File: src/rtl/tpm_startup_sequencer.sv
// TPM startup/shutdown sequencer: gates commands until Startup, classifies the startup type from NV state.
// Responses are held until rsp_ready; the optional locality check is enabled by STARTUP_LOCALITY_CHECK_EN.
module tpm_startup_sequencer #(
   parameter int unsigned NUM_HIER   = 3,
   parameter int unsigned NV_TIMEOUT = 255,
   parameter logic [7:0]  LOC_MASK   = 8'h1F
) (
   input  logic                clock,
   input  logic                reset_n,
   input  logic                keyStart_n,
   input  logic                cmd_valid,
   output logic                cmd_ready,
   input  logic [31:0]         tpm_cc,
   input  logic [15:0]         cmd_param,
   input  logic [7:0]          locality,
   input  logic [15:0]         nv_orderly,
   input  logic [NUM_HIER-1:0] nv_hier_en,
   output logic                nv_rd_req,
   input  logic                nv_rd_ack,
   output logic                nv_wr_req,
   output logic [15:0]         shutdownSave,
   output logic                rsp_valid,
   input  logic                rsp_ready,
   output logic [31:0]         tpm_rc,
   output logic [2:0]          op_state,
   output logic [2:0]          startup_type,
   output logic [NUM_HIER-1:0] hier_en,
   output logic                fwd_valid
);
   localparam int unsigned CW = $clog2(NV_TIMEOUT + 1);
   localparam logic [CW-1:0] CNT_LAST = CW'(NV_TIMEOUT - 1);

   localparam logic [2:0] S_RESET = 3'd0, S_INIT = 3'd1, S_STARTUP = 3'd2,
                          S_OPER  = 3'd3, S_SHUT = 3'd4, S_FAIL    = 3'd5;
   localparam logic [2:0] T_NONE  = 3'd0, T_RESET = 3'd1, T_RESTART = 3'd2,
                          T_RESUME = 3'd3, T_TYPE = 3'd4;
   localparam logic [31:0] CC_STARTUP = 32'h144, CC_SHUTDOWN = 32'h145;
   localparam logic [31:0] RC_SUCCESS = 32'h0, RC_INITIALIZE = 32'h100, RC_VALUE = 32'h84,
                           RC_FAILURE = 32'h101, RC_LOCALITY = 32'h907;

   logic [2:0]          state_q, state_d, type_q, type_d;
   logic [NUM_HIER-1:0] hier_q, hier_d, nvh_q, nvh_d;
   logic [31:0]         rc_q, rc_d;
   logic [15:0]         save_q, save_d;
   logic                rsp_vld_q, rsp_vld_d, rd_req_q, rd_req_d, wr_req_q, wr_req_d;
   logic                fwd_q, fwd_d, dec_q, dec_d, param_q, param_d, ord_q, ord_d;
   logic [CW-1:0]       cnt_q, cnt_d;
   logic                accept, param_ok, loc_ok;

   assign cmd_ready = ((state_q == S_INIT) || (state_q == S_OPER)) && !rsp_vld_q;
   assign accept    = cmd_valid && cmd_ready;
   assign param_ok  = (cmd_param == 16'h0) || (cmd_param == 16'h1);

`ifdef STARTUP_LOCALITY_CHECK_EN
   assign loc_ok = |(locality & LOC_MASK);
`else
   logic unused_loc;
   assign unused_loc = ^{locality, LOC_MASK};
   assign loc_ok     = 1'b1;
`endif

   always_comb begin
      state_d   = state_q;
      type_d    = type_q;
      hier_d    = hier_q;
      nvh_d     = nvh_q;
      rc_d      = rc_q;
      save_d    = save_q;
      rsp_vld_d = rsp_vld_q && !rsp_ready;
      rd_req_d  = rd_req_q;
      wr_req_d  = 1'b0;
      fwd_d     = 1'b0;
      dec_d     = 1'b0;
      cnt_d     = cnt_q;
      param_d   = param_q;
      ord_d     = ord_q;
      case (state_q)
         S_RESET: if (!keyStart_n) state_d = S_INIT;
         S_INIT: if (accept) begin
            rsp_vld_d = 1'b1;
            if (tpm_cc != CC_STARTUP) rc_d = RC_INITIALIZE;
            else if (!param_ok)       rc_d = RC_VALUE;
            else if (!loc_ok)         rc_d = RC_LOCALITY;
            else begin
               rsp_vld_d = 1'b0;
               state_d   = S_STARTUP;
               rd_req_d  = 1'b1;
               cnt_d     = '0;
               param_d   = cmd_param[0];
            end
         end
         S_STARTUP: begin
            // NV data is captured on ack and classified the following cycle
            if (dec_q) begin
               rsp_vld_d = 1'b1;
               if (!param_q) begin
                  type_d  = ord_q ? T_RESTART : T_RESET;
                  hier_d  = '1;
                  state_d = S_OPER;
                  rc_d    = RC_SUCCESS;
               end else if (ord_q) begin
                  type_d  = T_RESUME;
                  hier_d  = nvh_q;
                  state_d = S_OPER;
                  rc_d    = RC_SUCCESS;
               end else begin
                  type_d  = T_TYPE;
                  state_d = S_INIT;
                  rc_d    = RC_VALUE;
               end
            end else if (rd_req_q) begin
               if (nv_rd_ack) begin
                  rd_req_d = 1'b0;
                  dec_d    = 1'b1;
                  ord_d    = (nv_orderly == 16'h1);
                  nvh_d    = nv_hier_en;
               end else if (cnt_q == CNT_LAST) begin
                  rd_req_d  = 1'b0;
                  state_d   = S_FAIL;
                  rsp_vld_d = 1'b1;
                  rc_d      = RC_FAILURE;
                  hier_d    = '0;
               end else begin
                  cnt_d = cnt_q + 1'b1;
               end
            end
         end
         S_OPER: if (accept) begin
            if (tpm_cc == CC_STARTUP) begin
               rsp_vld_d = 1'b1;
               rc_d      = RC_INITIALIZE;
            end else if (tpm_cc == CC_SHUTDOWN) begin
               rsp_vld_d = 1'b1;
               if (!param_ok)    rc_d = RC_VALUE;
               else if (!loc_ok) rc_d = RC_LOCALITY;
               else begin
                  rc_d     = RC_SUCCESS;
                  wr_req_d = 1'b1;
                  save_d   = cmd_param;
                  state_d  = S_SHUT;
               end
            end else begin
               fwd_d = 1'b1;
            end
         end
         S_FAIL:  hier_d = '0;
         default: ;
      endcase
   end

   always_ff @(posedge clock) begin
      if (!reset_n) begin
         state_q   <= S_RESET;
         type_q    <= T_NONE;
         hier_q    <= '0;
         nvh_q     <= '0;
         rc_q      <= '0;
         save_q    <= '0;
         rsp_vld_q <= 1'b0;
         rd_req_q  <= 1'b0;
         wr_req_q  <= 1'b0;
         fwd_q     <= 1'b0;
         dec_q     <= 1'b0;
         cnt_q     <= '0;
         param_q   <= 1'b0;
         ord_q     <= 1'b0;
      end else begin
         state_q   <= state_d;
         type_q    <= type_d;
         hier_q    <= hier_d;
         nvh_q     <= nvh_d;
         rc_q      <= rc_d;
         save_q    <= save_d;
         rsp_vld_q <= rsp_vld_d;
         rd_req_q  <= rd_req_d;
         wr_req_q  <= wr_req_d;
         fwd_q     <= fwd_d;
         dec_q     <= dec_d;
         cnt_q     <= cnt_d;
         param_q   <= param_d;
         ord_q     <= ord_d;
      end
   end

   assign op_state     = state_q;
   assign startup_type = type_q;
   assign hier_en      = hier_q;
   assign tpm_rc       = rc_q;
   assign shutdownSave = save_q;
   assign rsp_valid    = rsp_vld_q;
   assign nv_rd_req    = rd_req_q;
   assign nv_wr_req    = wr_req_q;
   assign fwd_valid    = fwd_q;
endmodule
File: config.mk
export PLATFORM = asap7
export DESIGN_NAME = tpm_startup_sequencer
export DESIGN_NICKNAME = d
export VERILOG_FILES = /design/src/rtl/tpm_startup_sequencer.sv
export SDC_FILE = /design/constraint.sdc
export NUM_CORES = 1
export LEC_CHECK = 0
export BUFFER_PORTS_ARGS = -buffer_cell BUFx2_ASAP7_75t_R
export CAP_MARGIN = 20
export CORE_MARGIN = 1
export CORE_UTILIZATION = 48
export CORNER = TC
export DETAILED_ROUTE_END_ITERATION = 12
export GPL_ROUTABILITY_DRIVEN = 0
export PLACE_DENSITY = 0.89
export RECOVER_POWER = 50
export SETUP_SLACK_MARGIN = 40.0
export SYNTH_ARGS = -nofsm -noshare
export SYNTH_HDL_FRONTEND = slang
export SYNTH_SLANG_ARGS = --single-unit
File: constraint.sdc
# times in ps, capacitances in fF
create_clock -name clock -period 380 [get_ports clock]
set_input_delay 19 -clock clock [delete_from_list [all_inputs] [get_ports clock]]
set_output_delay 19 -clock clock [all_outputs]
set_load 2 [all_outputs]
Yosys cells after proc, flatten, opt, wreduce, memory -nomap -nowiden --
Cells that the tools add are included.
Operators by class: $add $sub $neg 1, multiply operators 0, div/mod/pow operators 0, order comparisons 0, equal/unequal tests 28, shifts and indexed selects 0, muxes and demuxes 69, bitwise operators 9, reductions and logical operators 25
Operators with widths (number):
- 2-to-1 mux 32 bit | 10
- case mux 32 bit (3 select lines) | 1
- 2-to-1 mux 8 bit | 10
- equality test 32 x 9 -> 1 bit, second input constant | 2
- 2-to-1 mux 3 bit | 20
- equality test 16 x 1 -> 1 bit, second input constant | 2
- != test 32 x 9 -> 1 bit, second input constant | 1
- != test 2 bit, second input constant | 11
- 2-to-1 mux 1 bit | 20
- logical NOT 16 bit | 1
- case mux 8 bit (2 select lines) | 1
- AND reduction 8 bit | 2
- AND reduction 5 bit | 3
- case mux 3 bit (4 select lines) | 1
- AND reduction 12 bit | 1
- != test 3 bit, second input constant | 3
- inverter 1 bit | 9
- adder 8 x 1 -> 8 bit, second input constant | 1
- equality test 8 bit, second input constant | 1
- AND reduction 4 bit | 2
- OR reduction 4 bit | 2
- equality test 3 x 2 -> 1 bit, second input constant | 2
- 2-to-1 mux 2 bit | 3
- case mux 3 bit (2 select lines) | 1
- other kinds (17) | 22
Storage, ports and cells: register bits after elaboration 75, latch bits 0, memory bits (writable) 0, memory bits (read-only) 0, input bits 81, word-level logic and storage cells 146, memories kept 0

Longest topological paths before layout --
Gate-level depths: netlist of the first run.
depth after elaboration 7, mapped depth 10, depth with buffers taken out 7

Worst setup path before layout of the first run --
Ideal clock, no wire load.
kind flip-flop to flip-flop, from register state_q[1] (netlist: op_state[1]), to register cnt_q[2], data arrival time 311.9 ps, data required time 362.1 ps, slack 50.2 ps, cell stages (with the launch flop) 10, buffers on the path 2, cell sequence DFFHQNx1 -> BUFx6f -> INVx1 -> BUFx2 -> OR3x1 -> OA21x2 -> AOI211x1 -> AND2x4 -> AND5x2 -> OA21x2
On the way: word-level cells in the longest chain between the ends 6
Ends and longest elaborated chain:
- start, declared | line 41 | logic [2:0] state_q, state_d, type_q, type_d;
- start signal, assigned | line 168 | state_q <= state_d;
- equality test 3 x 1 -> 1 bit or equality test 3 x 2 -> 1 bit (tied branches) | line 50, 77
- logical OR 1 bit | line 50 | assign cmd_ready = ((state_q == S_INIT) || (state_q == S_OPER)) && !rsp_vld_q;
- logical AND 1 bit | line 50
- logical AND 1 bit | line 51 | assign accept = cmd_valid && cmd_ready;
- != test 2 bit (no line)
- AND reduction 8 bit (no line)
- end signal, assigned | line 179 | cnt_q <= cnt_d;
- end, declared | line 47 | logic [CW-1:0] cnt_q, cnt_d;
Parallel ways exist; a longest one is shown, timed or not. A chain may end at the register's enable or synchronous reset.

Final worst setup path of the first run --
from register state_q[0] (netlist: op_state[0]), to register cnt_q[2]
The elaborated chain is that of the path after synthesis.

==> results of run 1 <==
-- repair_timing --
item	in CTS	in global routing
endpoints found under the setup margin	0	0
hold endpoints to repair	7	5
hold buffers	8	4
-- flip-flops by register name, summed over array words and instances (netlist names) --
name          flops
rsp_valid         1
nv_wr_req         1
nv_rd_req         1
cnt_q             8
dec_q             1
startup_type      3
ord_q             1
op_state          3
shutdownSave     16
fwd_valid         1
tpm_rc            3
param_q           1
nvh_q             3
hier_en           3
-- final timing paths --
path	endpoint	start	cells after the start
worst max-delay path	cnt_q[2]$_SDFFE_PN0P_	op_state[0]$_SDFFE_PN0P_	7
worst min-delay path	nv_wr_req$_SDFF_PP0_	cmd_param[11]	5
worst max register to register	cnt_q[2]$_SDFFE_PN0P_	op_state[0]$_SDFFE_PN0P_	7
worst min register to register	shutdownSave[9]$_SDFFE_PN0P_	shutdownSave[9]$_SDFFE_PN0P_	2
-- critical path, cell delays in order (launching register included) --
cell	delay [ps]
DFFHQNx1	86
INVx1	34
OR3x1	52
OA21x2	28
AOI211x1	25
AND2x4	36
AND5x2	42
OA21x2	21
-- metal layers --
| layer | part of all wire | vias up | track usage |
|---|---|---|---|
| M7 | 0 | - | 0 |
| M6 | 0 | 0 | 0 |
| M5 | 0.081 | 0 | 0.04549 |
| M4 | 0.12 | 81 | 0.03945 |
| M3 | 0.45 | 289 | 0.1651 |
| M2 | 0.35 | 1624 | 0.1716 |
| M1 | - | 1319 | - |
-- synthesized netlist by cell type, types with 2 or more instances --
master | n | area, sq um
AOI211x1 | 2 | 0.3499
OA21x2 | 18 | 1.837
OR4x2 | 5 | 0.5832
OR5x1 | 7 | 0.8165
DFFHQNx1 | 46 | 13.41
BUFx2 | 38 | 2.770
OAI21x1 | 2 | 0.2333
AND4x1 | 7 | 0.7144
INVx1 | 49 | 2.143
OR2x2 | 3 | 0.2624
OR3x1 | 12 | 1.050
AOI21x1 | 5 | 0.5832
AND3x1 | 30 | 2.624
INVx2 | 4 | 0.2333
OA211x2 | 14 | 1.633
BUFx6f | 2 | 0.2916
AO21x1 | 13 | 1.137
NOR2x1 | 11 | 0.9623
OR4x1 | 21 | 2.143
NAND2x1 | 20 | 1.750
AND2x2 | 10 | 0.8748
-- power groups by stage --
stage                     Sequential [mW]  Combinational, mW  Clock (mW)
final                               0.180              0.196      0.0960
after global routing                0.181              0.204       0.100
after CTS                           0.181              0.194      0.0965
after detailed placement            0.188              0.192           0
after global placement              0.187              0.190           0
after floorplan                     0.184              0.160           0
-- cell type report --
type	count	area, sq um	share of cell area
clock buffers	6	0.8019	0.01669
well taps	64	1.866	0.03885
inverters	53	2.362	0.04917
multi-input cells	190	19.04	0.3964
flip-flops and latches	46	13.41	0.2792
clock inverters	2	0.2187	0.004552
repair buffers	124	9.113	0.1897
tie cells	28	1.225	0.02549
-- per-stage QoR --
step	hold slack, ps	instances	area [sq um]	util	setup slack [ps]
4_1_cts	0.9469	509	47.78	0.6244	52.53
3_3_place_gp	44.21	493	46.17	0.6035	49.83
3_5_place_dp	44.37	493	46.17	0.6035	45.27
6_report	5.416	513	48.04	0.6279	41.72
5_1_grt	3.234	513	48.04	0.6279	33.64
2_1_floorplan	21.05	359	39.32	-	50.20
-- kinds of logic (layout without fill, tap and decap cells) --
kind of cell,Yosys count,in the layout,synth area share
buf+inv,95,185,0.1479
flops,46,46,0.3517
simple gates,132,132,0.3330
compound gates,57,57,0.1621
other cells,1,28,0.001147
xor+xnor,1,1,0.004205
==> impl_metrics.tcl, run 1 <==
set metrics [dict create \
    final_hold_viol_count 0 \
    fmax_mhz 2956 \
    p_comb_frac 0.415 \
    power_mw 0.4720 \
    io_buffer_count 106 \
    routed_wl_um 848 \
    seq_power_share 0.382 \
    cts_buffers 5 \
    switching_share 0.3609 \
    max_cap_violations 0 \
    setup_viol 0 \
    finalCriticalPeriod_ps 338.3 \
    route.m4.wl_um 105 \
    ys_ff_latch 46 \
    yosysUniqueCellTypes 34 \
    die_w_um 10.91 \
    ctsResizeCount 0 \
    area_delta_synth_final_pct 25.96 \
    setup_tns_ps 0 \
    cp_max_fo 9 \
    ys_seq_area_frac 0.3517 \
    ir_worst_vdd_uv 3094 \
    vias 3313 \
    p_int_mw 0.3016 \
    rsz0062_at_grt "false" \
    vias_per_cell 6.458 \
    m2_length_um 293 \
    status "complete, no violations" \
    antenna_cells 0 \
    cts_tree "built" \
    placementRows 32 \
    async_flop_share 0 \
    drt-initial-drc-count 36 \
    postCtsSetupRepairBufs 0 \
    first_pass_iters 4 \
    htreeDepth 2 \
    end_kind "register" \
    antenna_left 0 \
    avgSynthCellArea_sq_um 0.1149 \
    synth_area_sq_um 38.14 \
    grtUsageTotal 0.08576 \
    synthCells 332 \
    core_area_sq_um 76.52 \
    grt_pass1_vias 3261 \
    slew_viol_final 0 \
    drive_above_1_share 0.4254 \
    clkSinkCount 46 \
    fin_worst_skew_ps 6.221 \
    num-fill-cells 435 \
    synth_warnings 1 \
    finalNetCount 529 \
    crit_arrival_ps 386 \
    die_h_um 10.91 \
    clock_path_buffers 2 \
    initial_core_util 0.4985 \
    power_frac_clock 0.203 \
    grt-ovfl-total 0 \
    drc 0 \
    layout_common_cells "BUFx2 (124), INVx1 (50), DFFHQNx1 (46), AND3x1 (30), TIELOx1 (28)" \
    p_leak_nw 43.62 \
    wl_m3_um 379 \
    hold_class "primary input to register" \
    regToRegSetupSlack_ps 42 \
    crit_type "register to register" \
    die_area_sq_um 119.1 \
    dp_hpwl_um 676.5 \
    synth_flop_cell "DFFHQNx1" \
    io_pins 143 \
    power.switching_mw 0.1704 \
    root_buffer "BUFx2" \
    grt_max_degree 47 \
    p_per_area_mw_per_mm2 9826 \
    worstPathRequired_ps 427 \
    clkTransAtPathRegs_ps 47 \
    worstMarginPinSlew_ps 147.2 \
    maxSlewHeadroom 0.5400 \
    timing.final.crit_share 0.8902 \
    insertion_delay_ps 59 \
    final_common_cell "BUFx2" \
    wire_per_inst_um 1.653 \
    grt_pass1_wl_mm 1.382 \
    crit_path_start_kind "register" \
]
No activity file was read; power rests on OpenSTA's default activity.
==> run 2, diff against run 1 <==
==> constraint.sdc (replaced) <==
# times in ps, capacitances in fF
create_clock -name clock -period 320 [get_ports clock]
set_input_delay 16 -clock clock [delete_from_list [all_inputs] [get_ports clock]]
set_output_delay 16 -clock clock [all_outputs]
set_load 2 [all_outputs]
==> impl_metrics.tcl, run 2 (synthesis results as in run 1) <==
set metrics [dict create \
    finish.utilization 0.6679 \
    fin_cells 548 \
    timing.final.crit_share 0.9407 \
    setup_tns_ps 0 \
    p_comb_frac 0.506 \
    insertion_delay_ps 59 \
    p_per_area_mw_per_mm2 11510 \
    largest_reg_flops 16 \
    first_pass_iters 4 \
    final_hold_viol_count 0 \
    htreeDepth 2 \
    max_cap_violations 0 \
    clock_path_buffers 2 \
    setup_ws_ps 18.97 \
    stdcell_area_sq_um 51.10 \
    drc 0 \
    wire_per_inst_um 1.704 \
    die_h_um 10.91 \
    antenna_left 0 \
    grt_pass1_wl_mm 1.475 \
    power.switching_mw 0.2148 \
    root_buffer "BUFx2" \
    fmax_mhz 3322 \
    seq_power_share 0.358 \
    grt_max_degree 47 \
    routed_wl_um 934 \
    vias_per_cell 6.363 \
    drive_above_1_share 0.4793 \
    m2_length_um 301 \
    finalCriticalPeriod_ps 301.0 \
    end_kind "register" \
    power_frac_clock 0.136 \
    wl_m3_um 427 \
    switching_share 0.3650 \
    cp_max_fo 5 \
    cp-startpoint "op_state[0]$_SDFFE_PN0P_" \
    die_area_sq_um 119.1 \
    regToRegSetupSlack_ps 19 \
    r2r-end "tpm_rc[8]$_SDFFE_PN0P_" \
    finalNetCount 564 \
    crit_path_start_kind "register" \
    placementRows 32 \
    area_delta_synth_final_pct 33.98 \
    status "complete, no violations" \
    placed_cells 503 \
    crit_arrival_ps 346 \
    dp_hpwl_um 696 \
    cp-endpoint "tpm_rc[8]$_SDFFE_PN0P_" \
    route.m4.wl_um 134 \
    p_leak_nw 49.75 \
    io_buffer_count 106 \
    detailedPlace.worstSlack_ps 10.14 \
    die_w_um 10.91 \
    p_int_mw 0.3736 \
    cts_tree "built" \
    core_area_sq_um 76.52 \
    worstHoldPathCells 4 \
    clkSinkCount 46 \
    ir_worst_vdd_uv 3931 \
    placed_area_sq_um 47.17 \
    clkTransAtPathRegs_ps 48 \
    rr_worst_depth 8 \
    initial_core_util 0.4985 \
    worstPathRequired_ps 365 \
    hold_class "primary input to register" \
    crit_type "register to register" \
    layout_common_cells "BUFx2 (127), INVx1 (50), DFFHQNx1 (45), BUFx3 (33), AND3x1 (30)" \
    slew_viol_final 0 \
    worstMarginPinSlew_ps 155.0 \
    grtUsageTotal 0.09230 \
    io_pins 143 \
    antenna_cells 0 \
    setup_viol 0 \
    maxSlewHeadroom 0.5156 \
    cts_buffers 5 \
    grt-ovfl-total 0 \
    final_common_cell "BUFx2" \
    fin_worst_skew_ps 7.581 \
    grt_pass1_vias 3455 \
    vias 3487 \
    drt-initial-drc-count 83 \
    r2r-start "op_state[0]$_SDFFE_PN0P_" \
    rsz0062_at_grt "true" \
]
## run 2: changes by cell type in the layout (fill, tap and decap cells not counted), sizes merged
cell  previous run  this run
BUF            130       163
INV             55        57
## run 2: layout make-up
type / count / area (sq um)
clock buffer: 5 / 0.3645
clock inverter: 3 / 0.2479
fill: 405 / 25.41
inverter: 53 / 2.406
multi-input combinational: 190 / 19.22
sequential: 46 / 13.43
tap: 64 / 1.866
tie: 28 / 1.225
timing repair buffer: 158 / 12.31
timing repair inverter: 1 / 0.04374
## run 2: power groups by stage
stage,registers [mW],logic (mW),clock network (mW)
4_1_cts,0.211,0.285,0.0808
3_3_place_gp,0.221,0.246,0
5_1_grt,0.211,0.309,0.0854
6_report,0.210,0.298,0.0800
2_1_floorplan,0.219,0.196,0
3_5_place_dp,0.222,0.248,0
## run 2: how the worst min path moves through the flow
stage	start	to	slack (ps)
after floorplan	tpm_cc[0]	nv_wr_req$_SDFF_PP0_	18
after global placement	tpm_cc[0]	nv_wr_req$_SDFF_PP0_	41
after detailed placement	tpm_cc[0]	nv_wr_req$_SDFF_PP0_	41
after CTS	cmd_param[0]	param_q$_SDFFE_PN0P_	0.3
after global routing	tpm_cc[0]	nv_wr_req$_SDFF_PP0_	1
final	tpm_cc[0]	nv_wr_req$_SDFF_PP0_	3
## run 2: metal layers
| layer | part of all wire | global-route usage |
|---|---|---|
| M5 | 0.077 | 0.04236 |
| M6 | 0 | 0 |
| M4 | 0.14 | 0.04580 |
| M7 | 0 | 0 |
| M2 | 0.32 | 0.1802 |
| M3 | 0.46 | 0.1838 |
## run 2: timing repair
action,CTS,global route
pin swaps,11,14
resized for setup,7,4
setup endpoints to repair,21,27
setup buffers,15,9
gates cloned,0,1
hold buffers,9,3
endpoints found under the hold margin,7,4
## run 2: critical path, cell delays in order (launching register included)
cell and delay [ps]:
DFFHQNx2 76, INVx1 20, BUFx2 27, AND3x1 42, AOI211x1 36, AND2x4 32
BUFx3 18, NAND2x1 8, OA211x2 26
## run 2: stage by stage
stage                     hold slack, ps  total power, mW
final                              2.906           0.5884
after global routing               1.040           0.6057
after CTS                         0.3220           0.5771
after detailed placement           40.72           0.4700
after global placement             41.19           0.4672
after floorplan                    18.05           0.4155
